The PDK used here is IHP SG13G2 with a modified .lib file: the timing, capacitance and power values were changed, while the .lef, .gds and wire RC files are unchanged. All results below are for the modified .lib, and differ from what the original PDK gives.

File: src/rtl/pipe_pkg.sv
// Shared types and widths for the elastic pipeline stage and its statistics counters.
package pipe_pkg;

    typedef enum logic [1:0] {
        EMPTY = 2'd0,
        FULL1 = 2'd1,
        FULL2 = 2'd2
    } pipe_state_t;

    localparam int OCC_W  = 2;
    localparam int STAT_W = 16;

    function automatic logic [OCC_W-1:0] occ_of(input pipe_state_t s);
        case (s)
            FULL1:   occ_of = OCC_W'(1);
            FULL2:   occ_of = OCC_W'(2);
            default: occ_of = OCC_W'(0);
        endcase
    endfunction

endpackage

File: src/rtl/pipe_stage_stats.sv
// Saturating stall / bubble cycle counters observing the output handshake of a pipeline stage.
// Latency: counts visible the cycle after the observed condition. No backpressure; observe-only.
// Cleared only by rst.
module pipe_stage_stats
    import pipe_pkg::*;
(
    input  logic              clk,
    input  logic              rst,
    input  logic              out_valid,
    input  logic              out_ready,
    output logic [STAT_W-1:0] stall_cnt,
    output logic [STAT_W-1:0] bubble_cnt
);

    logic stall_hit;
    logic bubble_hit;

    assign stall_hit  = out_valid && !out_ready;
    assign bubble_hit = !out_valid && out_ready;

    always_ff @(posedge clk or posedge rst) begin
        if (rst) begin
            stall_cnt  <= '0;
            bubble_cnt <= '0;
        end else begin
            if (stall_hit && (stall_cnt != {STAT_W{1'b1}}))
                stall_cnt <= stall_cnt + STAT_W'(1);
            if (bubble_hit && (bubble_cnt != {STAT_W{1'b1}}))
                bubble_cnt <= bubble_cnt + STAT_W'(1);
        end
    end

endmodule

File: src/rtl/pipe_stage_elastic.sv
// Elastic valid/ready pipeline register with optional one-entry skid; PIPE_STAGE_STATS_EN adds stall/bubble counters.
// Latency: a beat accepted in cycle N is presented on out_data/out_valid in cycle N+1.
// Backpressure: SKID_EN=1 gives a flopped in_ready (low only when both entries held); SKID_EN=0 passes out_ready through.
module pipe_stage_elastic
    import pipe_pkg::*;
#(
    parameter int               DATA_W    = 48,
    parameter logic [DATA_W-1:0] RESET_VAL = '0,
    parameter bit               SKID_EN   = 1'b1
) (
    input  logic              clk,
    input  logic              rst,
    input  logic              flush,
    input  logic              in_valid,
    output logic              in_ready,
    input  logic [DATA_W-1:0] in_data,
    output logic              out_valid,
    input  logic              out_ready,
    output logic [DATA_W-1:0] out_data,
`ifdef PIPE_STAGE_STATS_EN
    output logic [STAT_W-1:0] stall_cnt,
    output logic [STAT_W-1:0] bubble_cnt,
`endif
    output logic [OCC_W-1:0]  occupancy
);

    pipe_state_t       state;
    logic [DATA_W-1:0] main_data;
    logic [DATA_W-1:0] skid_data;
    logic              out_valid_q;
    logic              in_ready_q;
    logic [OCC_W-1:0]  occ_q;
    logic              accept;
    logic              emit;

    // Without the skid entry, a full stage can only take a beat when the held one leaves this cycle.
    assign in_ready  = SKID_EN ? in_ready_q : (!out_valid_q || out_ready);
    assign out_valid = out_valid_q;
    assign out_data  = main_data;
    assign occupancy = occ_q;

    assign accept = in_valid && in_ready;
    assign emit   = out_valid_q && out_ready;

    always_ff @(posedge clk or posedge rst) begin
        if (rst) begin
            state       <= EMPTY;
            main_data   <= RESET_VAL;
            skid_data   <= RESET_VAL;
            out_valid_q <= 1'b0;
            in_ready_q  <= 1'b1;
            occ_q       <= occ_of(EMPTY);
        end else if (flush) begin
            // Squash everything, including a beat accepted this very cycle.
            state       <= EMPTY;
            main_data   <= RESET_VAL;
            skid_data   <= RESET_VAL;
            out_valid_q <= 1'b0;
            in_ready_q  <= 1'b1;
            occ_q       <= occ_of(EMPTY);
        end else begin
            case (state)
                EMPTY: begin
                    if (accept) begin
                        state       <= FULL1;
                        main_data   <= in_data;
                        out_valid_q <= 1'b1;
                        in_ready_q  <= 1'b1;
                        occ_q       <= occ_of(FULL1);
                    end
                end
                FULL1: begin
                    if (accept && !emit && SKID_EN) begin
                        state      <= FULL2;
                        skid_data  <= in_data;
                        in_ready_q <= 1'b0;
                        occ_q      <= occ_of(FULL2);
                    end else if (emit && !accept) begin
                        state       <= EMPTY;
                        out_valid_q <= 1'b0;
                        in_ready_q  <= 1'b1;
                        occ_q       <= occ_of(EMPTY);
                    end else if (accept && emit) begin
                        main_data <= in_data;
                    end
                end
                FULL2: begin
                    if (emit) begin
                        state      <= FULL1;
                        main_data  <= skid_data;
                        in_ready_q <= 1'b1;
                        occ_q      <= occ_of(FULL1);
                    end
                end
                default: begin
                    state       <= EMPTY;
                    out_valid_q <= 1'b0;
                    in_ready_q  <= 1'b1;
                    occ_q       <= occ_of(EMPTY);
                end
            endcase
        end
    end

`ifdef PIPE_STAGE_STATS_EN
    pipe_stage_stats u_stats (
        .clk        (clk),
        .rst        (rst),
        .out_valid  (out_valid_q),
        .out_ready  (out_ready),
        .stall_cnt  (stall_cnt),
        .bubble_cnt (bubble_cnt)
    );
`endif

endmodule
File: config.mk
export PLATFORM = ihp-sg13g2
export DESIGN_NAME = pipe_stage_elastic
export DESIGN_NICKNAME = d
export VERILOG_FILES = /design/src/rtl/pipe_pkg.sv /design/src/rtl/pipe_stage_stats.sv /design/src/rtl/pipe_stage_elastic.sv
export SDC_FILE = /design/constraint.sdc
export NUM_CORES = 1
export LEC_CHECK = 0
export BUFFER_PORTS_ARGS = -buffer_cell sg13g2_buf_4
export CAP_MARGIN = 10
export CELL_PAD_IN_SITES_DETAIL_PLACEMENT = 2
export CELL_PAD_IN_SITES_GLOBAL_PLACEMENT = 2
export CORE_ASPECT_RATIO = 1.75
export CORE_MARGIN = 20
export CORE_UTILIZATION = 39
export DETAILED_ROUTE_END_ITERATION = 10
export GPL_ROUTABILITY_DRIVEN = 0
export GPL_TIMING_DRIVEN = 0
export LIB_FILES = /design/modified/sg13g2_stdcell_typ_1p20V_25C.lib
export PLACE_DENSITY = 0.93
export SYNTH_ARGS = -nofsm -noshare
export SYNTH_HDL_FRONTEND = slang
export SYNTH_SLANG_ARGS = --single-unit
File: constraint.sdc
create_clock -name clk -period 2.23 [get_ports clk]
set_input_delay 0.446 -clock clk [delete_from_list [all_inputs] [get_ports clk]]
set_output_delay 0.446 -clock clk [all_outputs]
set_load 0.01 [all_outputs]
File: ihp-sg13g2_excerpts/config.mk
# Some lines of ihp-sg13g2/config.mk
# The design's config.mk overrides what is set with ?=.
export DONT_USE_CELLS += \
sg13g2_lgcp_1 \
sg13g2_sighold \
sg13g2_slgcp_1 \
sg13g2_dfrbp_2
export MIN_ROUTING_LAYER    ?= Metal2
export MAX_ROUTING_LAYER    ?= Metal5
File: ihp-sg13g2_excerpts/tech.lef
# Some lines of ihp-sg13g2/lef/sg13g2_tech.lef
LAYER Metal1
  TYPE ROUTING ;
  DIRECTION HORIZONTAL ;
  PITCH 0.42 ;
  WIDTH 0.16 ;
END Metal1
LAYER Metal2
  TYPE ROUTING ;
  DIRECTION VERTICAL ;
  PITCH 0.48 ;
  WIDTH 0.20 ;
END Metal2
LAYER Metal3
  TYPE ROUTING ;
  DIRECTION HORIZONTAL ;
  PITCH 0.42 ;
  WIDTH 0.20 ;
END Metal3
LAYER Metal4
  TYPE ROUTING ;
  DIRECTION VERTICAL ;
  PITCH 0.48 ;
  WIDTH 0.20 ;
END Metal4
LAYER Metal5
  TYPE ROUTING ;
  DIRECTION HORIZONTAL ;
  PITCH 0.42 ;
  WIDTH 0.20 ;
END Metal5
# Some lines of ihp-sg13g2/lef/sg13g2_stdcell.lef
SITE CoreSite
  CLASS CORE ;
  SIZE 0.48 BY 3.78 ;
END CoreSite
File: ihp-sg13g2_excerpts/setRC.tcl
# Some lines of ihp-sg13g2/setRC.tcl
# kohm/um and pF/um, for estimates until the routed wires are extracted.
set_layer_rc -layer Metal2 -resistance 2.53519E-03 -capacitance 1.69121E-04
set_layer_rc -layer Metal3 -resistance 1.54329E-03 -capacitance 1.82832E-04
set_layer_rc -layer Metal4 -resistance 6.31424E-04 -capacitance 1.66454E-04
set_layer_rc -layer Metal5 -resistance 6.84051E-04 -capacitance 8.57431E-05
set_wire_rc -signal -resistance 2.07259E-03 -capacitance 1.73072E-04
set_wire_rc -clock -resistance 2.48603E-03 -capacitance 1.44812E-04
File: ihp-sg13g2_excerpts/modified/cells.lib
/* Modified .lib (not the original IHP SG13G2 values) */
/* Excerpt of the modified library that the flow read. Cells: for some kinds of gate, the type with
   the most total area after synthesis (run 1). Some cells of the worst setup path after layout (run
   1) are included. Delay tables are given for some arcs of that path, cut to the rows and columns
   near its slews and loads. Further tables are examples, with their first few index points only.
   Everything else is left out. */
/* /design/modified/sg13g2_stdcell_typ_1p20V_25C.lib (modified) */
library (sg13g2_stdcell_typ_1p20V_25C) {
  delay_model : table_lookup;
  capacitive_load_unit (1,pf);
  leakage_power_unit : "1pW";
  time_unit : "1ns";
  voltage_unit : "1V";
  input_threshold_pct_fall : 50;
  input_threshold_pct_rise : 50;
  nom_voltage : 1.2;
  output_threshold_pct_fall : 50;
  output_threshold_pct_rise : 50;
  slew_lower_threshold_pct_fall : 20;
  slew_lower_threshold_pct_rise : 20;
  slew_upper_threshold_pct_fall : 80;
  slew_upper_threshold_pct_rise : 80;
  power_lut_template (POWER_7x7ds1) {
    variable_1 : input_transition_time;
    variable_2 : total_output_net_capacitance;
  }
  lu_table_template (TIMING_DELAY_7x7ds1) {
    variable_1 : input_net_transition;
    variable_2 : total_output_net_capacitance;
  }
  power_lut_template (passive_POWER_7x1ds1) {
    variable_1 : input_transition_time;
  }
  cell (sg13g2_a21oi_1) {
    area : 9.072;
    cell_leakage_power : 92.7264;
    pin (Y) {
      direction : "output";
      function : "!((A1*A2)+B1)";
      timing () {
        related_pin : "A1";
        timing_sense : negative_unate;
        timing_type : combinational;
        cell_rise (TIMING_DELAY_7x7ds1) {
          index_1 ("0.0186, 0.0966");
          index_2 ("0.001, 0.0234");
          values ( \
            "0.0478484, 0.182277", \
            "0.0741008, 0.215385" \
          );
        }
      }
      internal_power () {
        related_pin : "B1";
        rise_power (POWER_7x7ds1) {
          index_1 ("0.0186, 0.0966");
          index_2 ("0.001, 0.0234");
          values ( \
            "0.00319693, 0.00383479", \
            "0.00311219, 0.00348001" \
          );
        }
      }
    }
    pin (A1) {
      direction : "input";
      capacitance : 0.00313448;
    }
    pin (A2) {
      direction : "input";
      capacitance : 0.00317147;
    }
    pin (B1) {
      direction : "input";
      capacitance : 0.00299342;
    }
  }
  cell (sg13g2_and2_1) {
    area : 9.072;
    cell_leakage_power : 140.362;
    pin (X) {
      direction : "output";
      function : "(A*B)";
      timing () {
        related_pin : "A";
        timing_sense : positive_unate;
        timing_type : combinational;
        cell_rise (TIMING_DELAY_7x7ds1) {
          index_1 ("0.0186, 0.0966, 0.174");
          index_2 ("0.001, 0.0234");
          values ( \
            "0.0729272, 0.14859", \
            "0.108336, 0.18507", \
            "0.131572, 0.209215" \
          );
        }
      }
    }
    pin (A) {
      direction : "input";
      capacitance : 0.00195777;
    }
    pin (B) {
      direction : "input";
      capacitance : 0.00195281;
    }
  }
  cell (sg13g2_buf_1) {
    area : 7.2576;
    pin (X) {
      direction : "output";
      function : "A";
      timing () {
        related_pin : "A";
        timing_sense : positive_unate;
        timing_type : combinational;
        cell_rise (TIMING_DELAY_7x7ds1) {
          index_1 ("0.0186, 0.0966, 0.174");
          index_2 ("0.0234, 0.039, 0.0648");
          values ( \
            "0.116468, 0.16048, 0.233127", \
            "0.15072, 0.194804, 0.267337", \
            "0.172487, 0.216486, 0.289142" \
          );
        }
      }
    }
    pin (A) {
      direction : "input";
      capacitance : 0.0024671;
    }
  }
  cell (sg13g2_buf_2) {
    area : 9.072;
    pin (X) {
      direction : "output";
      function : "A";
      timing () {
        related_pin : "A";
        timing_sense : positive_unate;
        timing_type : combinational;
        cell_rise (TIMING_DELAY_7x7ds1) {
          index_1 ("0.174, 0.3294, 0.6408");
          index_2 ("0.001, 0.0468");
          values ( \
            "0.11891, 0.192333", \
            "0.15432, 0.232014", \
            "0.202946, 0.290626" \
          );
        }
      }
    }
    pin (A) {
      direction : "input";
      capacitance : 0.00285499;
    }
  }
  cell (sg13g2_buf_8) {
    area : 23.5872;
    cell_leakage_power : 803.52;
    pin (X) {
      direction : "output";
      function : "A";
    }
    pin (A) {
      direction : "input";
      capacitance : 0.0093367;
    }
  }
  cell (sg13g2_dfrbpq_1) {
    area : 48.9888;
    cell_leakage_power : 326.73;
    pin (Q) {
      direction : "output";
      function : "IQ";
      timing () {
        related_pin : "CLK";
        timing_sense : non_unate;
        timing_type : rising_edge;
        cell_rise (TIMING_DELAY_7x7ds1) {
          index_1 ("0.0186, 0.0966, 0.174");
          index_2 ("0.001, 0.0234, 0.039");
          values ( \
            "0.123486, 0.175029, 0.209249", \
            "0.153168, 0.205165, 0.239476", \
            "0.173446, 0.225348, 0.25965" \
          );
        }
      }
    }
    pin (CLK) {
      direction : "input";
      capacitance : 0.00238192;
      internal_power () {
        rise_power (passive_POWER_7x1ds1) {
          index_1 ("0.0186, 0.0966");
          values ( \
            "0.0132562, 0.0127926" \
          );
        }
      }
    }
    pin (D) {
      direction : "input";
      capacitance : 0.00122087;
    }
    pin (RESET_B) {
      direction : "input";
      capacitance : 0.00437453;
    }
    ff (IQ,IQN) {
      clear : "RESET_B'";
      clocked_on : "CLK";
      next_state : "D";
    }
  }
  cell (sg13g2_inv_1) {
    area : 5.4432;
    cell_leakage_power : 50.4026;
    pin (Y) {
      direction : "output";
      function : "!(A)";
      timing () {
        related_pin : "A";
        timing_sense : negative_unate;
        timing_type : combinational;
        cell_rise (TIMING_DELAY_7x7ds1) {
          index_1 ("0.0186, 0.0966");
          index_2 ("0.001, 0.0234, 0.039");
          values ( \
            "0.0141896, 0.0585789, 0.0884145", \
            "0.027485, 0.0878915, 0.118916" \
          );
        }
      }
    }
    pin (A) {
      direction : "input";
      capacitance : 0.00229396;
    }
  }
  cell (sg13g2_mux2_1) {
    area : 18.144;
    cell_leakage_power : 285.753;
    pin (X) {
      direction : "output";
      function : "(!S*A0)+(S*A1)";
      timing () {
        related_pin : "A1";
        timing_sense : positive_unate;
        timing_type : combinational;
        cell_rise (TIMING_DELAY_7x7ds1) {
          index_1 ("0.0186, 0.0966, 0.174");
          index_2 ("0.001, 0.0234");
          values ( \
            "0.0525238, 0.104499", \
            "0.0758848, 0.129022", \
            "0.0915481, 0.146479" \
          );
        }
      }
    }
    pin (A0) {
      direction : "input";
      capacitance : 0.00230786;
    }
    pin (A1) {
      direction : "input";
      capacitance : 0.00239423;
    }
    pin (S) {
      direction : "input";
      capacitance : 0.00419176;
    }
  }
  cell (sg13g2_nand2_1) {
    area : 7.2576;
    cell_leakage_power : 50.3723;
    pin (Y) {
      direction : "output";
      function : "!(A*B)";
      timing () {
        related_pin : "B";
        timing_sense : negative_unate;
        timing_type : combinational;
        cell_fall (TIMING_DELAY_7x7ds1) {
          index_1 ("0.0186, 0.0966, 0.174");
          index_2 ("0.001, 0.0234");
          values ( \
            "0.024192, 0.0884407", \
            "0.0411891, 0.113891", \
            "0.0510401, 0.135488" \
          );
        }
      }
      internal_power () {
        related_pin : "B";
        rise_power (POWER_7x7ds1) {
          index_1 ("0.0186, 0.0966");
          index_2 ("0.001, 0.0234");
          values ( \
            "0.00218669, 0.00235208", \
            "0.00201568, 0.00219948" \
          );
        }
      }
    }
    pin (A) {
      direction : "input";
      capacitance : 0.00227988;
    }
    pin (B) {
      direction : "input";
      capacitance : 0.00235271;
    }
  }
  cell (sg13g2_nor2_1) {
    area : 7.2576;
    cell_leakage_power : 47.2664;
    pin (Y) {
      direction : "output";
      function : "!(A+B)";
    }
    pin (A) {
      direction : "input";
      capacitance : 0.00246295;
    }
    pin (B) {
      direction : "input";
      capacitance : 0.00236444;
    }
  }
  cell (sg13g2_nor2b_2) {
    area : 12.7008;
    pin (Y) {
      direction : "output";
      function : "!(A+!B_N)";
      timing () {
        related_pin : "B_N";
        timing_sense : positive_unate;
        timing_type : combinational;
        cell_rise (TIMING_DELAY_7x7ds1) {
          index_1 ("0.0966, 0.174");
          index_2 ("0.001, 0.0468");
          values ( \
            "0.0851063, 0.184053", \
            "0.103536, 0.203061" \
          );
        }
      }
    }
    pin (A) {
      direction : "input";
      capacitance : 0.00459404;
    }
    pin (B_N) {
      direction : "input";
      capacitance : 0.00217118;
    }
  }
  cell (sg13g2_o21ai_1) {
    area : 9.072;
    cell_leakage_power : 131.706;
    pin (Y) {
      direction : "output";
      function : "!((A1+A2)*B1)";
      timing () {
        related_pin : "A1";
        timing_sense : negative_unate;
        timing_type : combinational;
        cell_rise (TIMING_DELAY_7x7ds1) {
          index_1 ("0.0186, 0.0966");
          index_2 ("0.001, 0.0234, 0.039");
          values ( \
            "0.0387681, 0.129704, 0.191971", \
            "0.055302, 0.148499, 0.21093" \
          );
        }
      }
    }
    pin (A1) {
      direction : "input";
      capacitance : 0.0028321;
    }
    pin (A2) {
      direction : "input";
      capacitance : 0.0028061;
    }
    pin (B1) {
      direction : "input";
      capacitance : 0.00269609;
    }
  }
}
The following results are with the modified .lib, not the original.
==> The excerpt's cells in the synthesized netlist (run 1) <==
{ "synth_cell_usage": {"columns": ["cell_type", "n", "area_um2"], "rows": [
  ["dfrbpq_1", 100, 4898.9],
  ["nand2_1", 196, 1422.5],
  ["a21oi_1", 102, 925.3],
  ["mux2_1", 48, 870.9],
  ["buf_8", 8, 188.7],
  ["buf_1", 19, 137.9],
  ["buf_2", 10, 90.7],
  ["o21ai_1", 3, 27.2],
  ["inv_1", 4, 21.8],
  ["nor2_1", 3, 21.8],
  ["nor2b_2", 1, 12.7],
  ["and2_1", 1, 9.1],
  ["other types (9)", 15, 185.1],
  ["total", 510, 8812.5]
]} }

==> Cell delays on the worst setup path of the routed design (run 1) <==
With extracted wires. A load is pins plus wire; the timer also models wire resistance, so a delay can differ from the table's value at that load.
{ "layout_launch": {"kind": "reg2reg", "launch_clk_at_ns": 0.3089} }
{ "layout_path_arcs": {"columns": ["cell_type", "pins", "edges", "wire_delay_in_ns", "input_slew_ns", "fanout", "load_pF", "cell_delay_ns"], "rows": [
  ["dfrbpq_1", "CLK to Q", "rise to rise", 0.0000, 0.0292, 2, 0.0185, 0.1678],
  ["buf_8", "A to X", "rise to rise", 0.0001, 0.0654, 2, 0.0076, 0.0820],
  ["buf_1", "A to X", "rise to rise", 0.0000, 0.0200, 8, 0.0370, 0.1552],
  ["nor2b_2", "B_N to Y", "rise to rise", 0.0006, 0.1578, 1, 0.0101, 0.1194],
  ["buf_8", "A to X", "rise to rise", 0.0000, 0.0502, 5, 0.0258, 0.0817],
  ["buf_4", "A to X", "rise to rise", 0.0003, 0.0274, 3, 0.0154, 0.0882],
  ["buf_1", "A to X", "rise to rise", 0.0001, 0.0327, 8, 0.0556, 0.2120],
  ["buf_2", "A to X", "rise to rise", 0.0032, 0.2335, 3, 0.0258, 0.1728],
  ["buf_1", "A to X", "rise to rise", 0.0003, 0.0683, 8, 0.0370, 0.1766],
  ["nand2_1", "B to Y", "rise to fall", 0.0004, 0.1578, 1, 0.0071, 0.0714],
  ["a21oi_1", "A1 to Y", "fall to rise", 0.0001, 0.0453, 1, 0.0113, 0.1194],
  ["mux2_1", "A1 to X", "rise to rise", 0.0002, 0.1362, 1, 0.0138, 0.1145]
]} }
{ "layout_capture": {"arrival_time_ns": 1.8754, "required_time_ns": 2.4434, "slack_ns": 0.5680} }

The following results are with the modified .lib, not the original.
==> results of run 1 <==
path summary, 6_finish.rpt:
kind	to	slack, ns	depth (start not counted)
worst max-delay path	out_data[25]$_DFFE_PP0P_	0.57	11
worst min-delay path	skid_data[47]$_DFFE_PP0P_	0.23	2
worst max register to register	out_data[25]$_DFFE_PP0P_	0.57	11
worst min register to register	skid_data[47]$_DFFE_PP0P_	0.23	2
max in group asynchronous	out_data[34]$_DFFE_PP0P_	1.15	5
min in group asynchronous	skid_data[17]$_DFFE_PP0P_	0.49	3
power by group:
group	internal, mW	switching [mW]	total [mW]
logic	0.397	0.291	0.688
registers	3.15	0.0594	3.21
clock network	1.42	0.543	1.96
flip-flops by register name (all words and copies together), names as in the netlist:
signal     cells
skid_data     48
in_ready       1
out_valid      1
out_data      48
occupancy      2
cell usage after synthesis:
master,instances,area [sq um]
and2_1,1,9.07
nand2_1,196,1420
buf_8,8,189
nor3_1,2,18.1
inv_1,4,21.8
buf_2,10,90.7
nor2b_1,1,9.07
mux2_1,48,871
a21oi_1,102,925
nand2b_1,2,18.1
nor2b_2,1,12.7
buf_1,19,138
nand3_1,1,9.07
nor4_2,1,21.8
o21ai_1,3,27.2
nand4_1,1,10.9
nor4_1,1,10.9
buf_4,5,72.6
nor2_1,3,21.8
dfrbpq_1,100,4900
a221oi_1,1,14.5
through the flow:
stage / cell area (sq um) / worst slack, ns
after global routing: 11500 / 0.457
after global placement: 10300 / 0.0869
after CTS: 11500 / 0.561
after floorplan: 8810 / 0.623
after detailed placement: 10700 / 0.435
final: 11500 / 0.568
worst max-delay path: stages (launching register included):
cell	delay [ns]
dfrbpq_1	0.17
buf_8	0.08
buf_1	0.16
nor2b_2	0.12
buf_8	0.08
buf_4	0.09
buf_1	0.21
buf_2	0.17
buf_1	0.18
nand2_1	0.07
a21oi_1	0.12
mux2_1	0.11
kinds of logic (layout without fill, tap and decap cells):
group,count (synthesis),in the layout,synth area share [%]
simple gates,210,210,17.7
mux,48,48,9.88
compound gates,106,106,11.0
buf+inv,46,232,5.81
flops,100,100,55.6
layout make-up:
| type | count | area (sq um) | area share [%] |
|---|---|---|---|
| repair buffers | 157 | 1890 | 16.4 |
| multi-input cells | 364 | 3400 | 29.5 |
| clock buffers | 29 | 836 | 7.25 |
| plain buffers | 42 | 490 | 4.24 |
| inverters | 4 | 21.8 | 0.189 |
| flip-flops and latches | 100 | 4900 | 42.4 |
routing by layer:
layer / global-route usage [%] / routed length, um / vias up
Metal5: 0 / 53 / -
Metal4: 0 / 436 / 6
Metal3: 12.0 / 9160 / 70
Metal1: - / - / 2133
Metal2: 26.0 / 14200 / 2087
==> flow_summary.yaml, run 1 <==
timing:
  worstMarginPinSlew_ns: 0.245
  rsz0062_at_grt: "no"
  drv_slew: 0
  setup_viol: 0
  skew_ns: 0.00374
  timing.final.crit_share_pct: 74.5
  fin_crit_ns: 1.66
  fmax_mhz: 602
  hold_viol: 0
  fin_tns_setup_ns: 0
  drv_fanout: 1
  hold_slack_ns: 0.233
  relSlewSlack_pct: 90.2
finish:
  nets: 739
  layout.cells.non_filler: 696
  drive_above_1_share_pct: 21.0
  syn2layout_area_growth_pct: 31.0
  layout_commonest_cell: "nand2_1"
  layout_common_cells: "nand2_1, buf_4, a21oi_1"
  diodes: 0
  final_util_pct: 52.9
  nFillCells: 1350
clock_network:
  clk_pin_slew_ns: 0.03
  numCtsBuffers: 17
  clk_root_buffer_cell: "buf_8"
  clock-sinks: 100
  cts_setup_buffers: 0
  clk_latency_ns: 0.31
  clockBufferDepth: 2
  h-tree-depth: 4
  cts_tree: "built"
  cts_hold_buffers: 0
  ctsResizeCount: 0
synthesis:
  synth_area_sq_mm: 0.00881
  synthCells: 510
  synthDistinctLibCells: 21
  avgSynthCellArea_sq_um: 17.3
  yosysWarnings: 1
  synth_seq_cells: 100
  ys_seq_area_share_pct: 55.6
  syn_nets: 563
worst_setup_path:
  cp.required_ns: 2.44
  critPathKind: "reg2reg"
  cp_max_fo: 8
  crit_path_start_kind: "flop"
  timing.rr.start: "occupancy[1]$_DFFE_PP0P_"
  endpoint_kind: "flop"
  startpoint: "occupancy[1]$_DFFE_PP0P_"
  worstPathArrival_ns: 1.88
global_route:
  grt_remaining_overflow: 0
  grt_max_degree: 17
  antenna_found_initial: 0
  grt_pass1_vias: 4681
  gr-usage-all-layers_pct: 9.09
  grt_pass1_wl_mm: 36.8
run_status:
  status: "finished with violations"
  violations: "max-fanout violations"
floorplan:
  rows: 51
  core-area_sq_mm: 0.0218
  tap-cell-count: 0
  die_w_um: 154
  io_pins: 105
  die-area_sq_mm: 0.0367
  start_util_pct: 40.4
  die_height_um: 239
detailed_routing:
  ant_nets: 0
  via_per_inst: 6.17
  totalWireLength_mm: 23.9
  via_count: 4296
  drtIter0Drc: 186
  first_pass_iters: 4
  drc: 0
  wl_per_cell_um: 34.3
placement:
  hpwlAfterDp_mm: 18.9
  port_buffers: 104
  dp_cells: 667
hold_path:
  hold_start: "skid_data[47]$_DFFE_PP0P_"
  hp-class: "reg2reg"
job:
  maxCapViolCount: 0
power_and_ir_drop:
  power_mw: 5.87
  irDropWorstVdd_v: 0.0152
  power_density_mw_per_mm2: 508
  p_leak_nw: 715
No activity file was read; power rests on OpenSTA's default activity.
==> run 2: changes to the inputs <==
Settings changed: CORE_UTILIZATION 39 to 33, PLACE_DENSITY 0.93 to 0.84.
Clock period 2.23 ns to 1.4 ns, I/O delays scaled along.
The following results are with the modified .lib, not the original.
==> run 2 against run 1 <==
Against the previous run: the flow still finishes with violations (max-fanout violations); core utilization is 8.4 points lower; clock skew is 0.0043 ns higher; wire length is 1.3% lower; maximum frequency is 26% higher; die area is 14% higher; clock-buffer cell count stayed put; global-route usage is 1.3 points lower; highest routed layer is now Metal4.
==> flow_summary.yaml, run 2 (synthesized netlist as in run 1, its figures left out) <==
run_status:
  violations: "max-fanout violations"
  status: "finished with violations"
clock_network:
  clk_root_buffer_cell: "buf_8"
  clk_latency_ns: 0.32
  clock-sinks: 100
  h-tree-depth: 4
  clockBufferDepth: 2
  numCtsBuffers: 17
  cts_tree: "built"
  cts_hold_buffers: 0
  clk_pin_slew_ns: 0.03
finish:
  diodes: 0
  post-route-cell-area_sq_mm: 0.0116
  nFillCells: 1690
  syn2layout_area_growth_pct: 31.7
  final_util_pct: 44.4
  layout_commonest_cell: "nand2_1"
  nets: 740
  drive_above_1_share_pct: 23.1
  layout_common_cells: "nand2_1, buf_4, a21oi_1"
global_route:
  grt_remaining_overflow: 0
  grt_pass1_wl_mm: 35.5
  antenna_found_initial: 0
  grt_max_degree: 17
  gr-usage-all-layers_pct: 7.79
  grt_pass1_vias: 4516
timing:
  drv_fanout: 1
  fmax_mhz: 756
  drv_slew: 0
  fin_crit_ns: 1.32
  skew_ns: 0.00804
  worstMarginPinSlew_ns: 0.248
  relSlewSlack_pct: 90.1
  hold_viol: 0
  setup_viol: 0
  timing.final.crit_share_pct: 94.5
floorplan:
  rows: 56
  die-area_sq_mm: 0.0419
  die_w_um: 164
  tap-cell-count: 0
  die_height_um: 256
  io_pins: 105
  start_util_pct: 33.7
  core-area_sq_mm: 0.0261
worst_setup_path:
  crit_path_start_kind: "flop"
  worstPathArrival_ns: 1.55
  endpoint_kind: "flop"
  reg2reg_to: "out_data[45]$_DFFE_PP0P_"
  rrSetupSlack_ns: 0.08
  timing.rr.start: "occupancy[1]$_DFFE_PP0P_"
  startpoint: "occupancy[1]$_DFFE_PP0P_"
  r2r_cells: 10
  cp.required_ns: 1.62
  endpoint: "out_data[45]$_DFFE_PP0P_"
  critPathKind: "reg2reg"
  cp_max_fo: 8
power_and_ir_drop:
  power_mw: 9.37
  p_leak_nw: 986
  power_density_mw_per_mm2: 808
  irDropWorstVdd_v: 0.0147
detailed_routing:
  drtIter0Drc: 121
  via_count: 4112
  via_per_inst: 5.90
  ant_nets: 0
  drc: 0
  wl_per_cell_um: 33.8
  first_pass_iters: 4
  totalWireLength_mm: 23.6
placement:
  hpwlAfterDp_mm: 18.6
  placed_area_sq_mm: 0.0107
  port_buffers: 104
hold_path:
  hp-class: "in2reg"
job:
  maxCapViolCount: 0
==> run 2: per-stage QoR <==
stage | instances | hold slack, ns | TNS (ns) | setup slack (ns)
final | 697 | 0.117 | 0 | 0.0772
after global routing | 697 | 0.0643 | -0.00343 | -0.00343
after CTS | 696 | 0.0991 | 0 | 0.000742
after detailed placement | 667 | 0.227 | -5.20 | -0.278
after global placement | 614 | 0.225 | 0 | 0.144
after floorplan | 510 | 0.219 | 0 | 0.392
==> run 2: worst min path at each step <==
| stage | startpoint | to | slack (ns) | cells after the start |
|---|---|---|---|---|
| after CTS | in_data[35] | skid_data[35]$_DFFE_PP0P_ | 0.1 | 3 |
| after floorplan | skid_data[0]$_DFFE_PP0P_ | skid_data[0]$_DFFE_PP0P_ | 0.22 | 2 |
| after global routing | in_data[39] | skid_data[39]$_DFFE_PP0P_ | 0.06 | 3 |
| after global placement | skid_data[14]$_DFFE_PP0P_ | skid_data[14]$_DFFE_PP0P_ | 0.23 | 2 |
| after detailed placement | skid_data[25]$_DFFE_PP0P_ | skid_data[25]$_DFFE_PP0P_ | 0.23 | 2 |
| final | in_data[39] | skid_data[39]$_DFFE_PP0P_ | 0.12 | 3 |
==> run 2: area by class of cell <==
class | count | area, sq um | share of cell area, %
repair buffers | 158 | 1950 | 16.8
multi-input cells | 364 | 3410 | 29.4
plain buffers | 42 | 490 | 4.22
flip-flops and latches | 100 | 4900 | 42.2
clock buffers | 29 | 836 | 7.21
inverters | 4 | 23.6 | 0.203
==> run 2: routing by layer <==
metal   up-vias  GRT usage [%]  wire [um]
Metal1     2137              -          -
Metal2     1946           21.7      14000
Metal5        -              0          0
Metal3       29           10.6       9390
Metal4        0              0        143
==> run 2: what timing repair did <==
item,in CTS,in global routing
pin swaps,1,1
setup buffers,0,1
setup endpoints to repair,42,33
resized for setup,8,10
==> run 2: critical path: stages (launching register included) <==
cell      delay, ns
dfrbpq_1       0.17
buf_8          0.08
buf_2          0.11
nor2b_2        0.10
buf_8          0.08
a21oi_1        0.06
o21ai_1        0.03
buf_2          0.11
buf_4          0.12
buf_1          0.21
mux2_1         0.15
==> run 2: report_power, final <==
group | switching, mW | internal, mW | total, mW
clock network | 0.884 | 2.26 | 3.15
registers | 0.0899 | 5.02 | 5.11
logic | 0.462 | 0.647 | 1.11
total | 1.44 | 7.94 | 9.37
==> run 3: changes to the inputs <==
Settings changed: CORE_ASPECT_RATIO 1.75 to 1.25, CORE_UTILIZATION 33 to 37, PLACE_DENSITY 0.84 to 0.89.
Clock period 1.4 ns to 1.5 ns, I/O delays scaled along.
The following results are with the modified .lib, not the original.
==> run 3 against run 2 <==
Against the previous run: the run still ends with max-fanout violations unresolved; wire length down 2.4%; via count up 1.2%; final cell count up 0.14%; sequential power down 6.5%; global-route usage up 0.48 points; largest power group unchanged.
==> flow_summary.yaml, run 3 (synthesized netlist as in run 1, its figures left out) <==
detailed_routing:
  via_count: 4160
  dr_wl_metal4_um: 413
  wl_metal3_mm: 9.16
  wl_per_cell_um: 33.0
  drtIter0Drc: 173
  wl_metal2_mm: 13.4
  ant_nets: 0
  via_per_inst: 5.96
  drc: 0
  totalWireLength_mm: 23.0
  first_pass_iters: 4
worst_setup_path:
  crit_path_frequent_cell: "buf_8"
  worstPathArrival_ns: 1.62
  cp_max_fo: 8
  cp_slowest_cell: "buf_1"
  critPathKind: "reg2reg"
  endpoint_kind: "flop"
  worstPathCellList: "buf_8, buf_1, nor2b_2, buf_8, a21oi_1, o21ai_1, buf_2, buf_8, buf_8, buf_1, mux2_1"
  cp.required_ns: 1.73
  cp_slowest_stage_delay_ns: 0.19
  crit_path_start_kind: "flop"
floorplan:
  die_height_um: 213
  die_w_um: 178
  start_util_pct: 38.5
  core-area_sq_mm: 0.0229
  die-area_sq_mm: 0.0378
  rows: 44
  io_pins: 105
  tap-cell-count: 0
clock_network:
  clk_latency_ns: 0.32
  cts_setup_buffers: 0
  clock-sinks: 100
  h-tree-depth: 4
  cts_tree: "built"
  cts_hold_buffers: 0
  clk_pin_slew_ns: 0.03
  clk_root_buffer_cell: "buf_8"
  clockBufferDepth: 2
  numCtsBuffers: 17
global_route:
  grt_remaining_overflow: 0
  grt_max_degree: 17
  grt_pass1_wl_mm: 34.7
  antenna_found_initial: 0
  gr-usage-all-layers_pct: 8.27
  grt_pass1_vias: 4616
timing:
  timing.final.crit_share_pct: 92.8
  setup_viol: 0
  layout_setup_ws_ns: 0.108
  drv_slew: 0
  worstMarginPinSlew_ns: 0.239
  hold_viol: 0
  drv_fanout: 1
  relSlewSlack_pct: 90.5
  fin_crit_ns: 1.39
  skew_ns: 0.0119
  fin_tns_setup_ns: 0
  hold_slack_ns: 0.137
  fmax_mhz: 718
  rsz0062_at_grt: "no"
placement:
  hpwlAfterDp_mm: 18.0
  dp_cells: 669
  placed_area_sq_mm: 0.0107
  port_buffers: 104
  dp_slack_ns: -0.168
power_and_ir_drop:
  power_density_mw_per_mm2: 754
  p_leak_nw: 784
  irDropWorstVdd_v: 0.0364
  power_mw: 8.72
finish:
  post-route-cell-area_sq_mm: 0.0116
  drive_above_1_share_pct: 21.6
  nets: 741
  layout_common_cells: "nand2_1, buf_4, a21oi_1"
  final_util_pct: 50.5
  layout_commonest_cell: "nand2_1"
  diodes: 0
  layout.cells.non_filler: 698
  syn2layout_area_growth_pct: 31.3
run_status:
  violations: "max-fanout violations"
  status: "finished with violations"
hold_path:
  hp-class: "in2reg"
job:
  maxCapViolCount: 0
[run 3: cell count changes in the layout (fill, tap and decap cells not counted)]
| cell | delta |
|---|---|
| a21oi_2 | -1 |
| inv_2 | -1 |
| inv_1 | +1 |
| buf_1 | +9 |
| a21oi_1 | +1 |
| buf_2 | -4 |
| buf_4 | -4 |
[run 3: power breakdown]
group,internal [mW],switching [mW]
clock network,2.11,0.820
registers,4.69,0.0874
logic,0.594,0.418
total,7.40,1.33
[run 3: layer usage]
layer,up-vias,part of all wire [%],global-route usage (%)
Metal5,-,0,0
Metal4,0,1.8,0.428
Metal3,40,40,11.7
Metal2,1980,58,22.2
Metal1,2140,-,-
[run 3: layout make-up]
type / instances / area (sq um)
multi-input combinational: 364 / 3400
clock buffer: 29 / 836
fill: 1420 / 11300
inverter: 4 / 21.8
buffer: 42 / 490
sequential: 100 / 4900
timing repair buffer: 159 / 1920
[run 3: final timing paths]
path,start,to,slack [ns],depth (start not counted)
setup / recovery,occupancy[1]$_DFFE_PP0P_,out_data[32]$_DFFE_PP0P_,0.11,11
hold / removal,in_data[4],skid_data[4]$_DFFE_PP0P_,0.14,3
setup reg to reg,occupancy[1]$_DFFE_PP0P_,out_data[32]$_DFFE_PP0P_,0.11,11
hold reg to reg,skid_data[10]$_DFFE_PP0P_,skid_data[10]$_DFFE_PP0P_,0.23,2
max in group asynchronous,rst,skid_data[20]$_DFFE_PP0P_,0.53,6
min in group asynchronous,rst,skid_data[28]$_DFFE_PP0P_,0.43,4
[run 3: critical path: cells and delay by family (launching register included)]
family                 cells  cell delay (ns)
buffers and inverters      7             0.77
DFF                        1             0.16
muxes                      1             0.15
and+or+nand+nor            1             0.12
AOI/OAI and AO/OA          2             0.10
[run 3: timing repair]
action	4_1_cts	5_1_grt
hold endpoints to repair	0	0
resized for setup	1	4
endpoints found under the setup margin	5	17
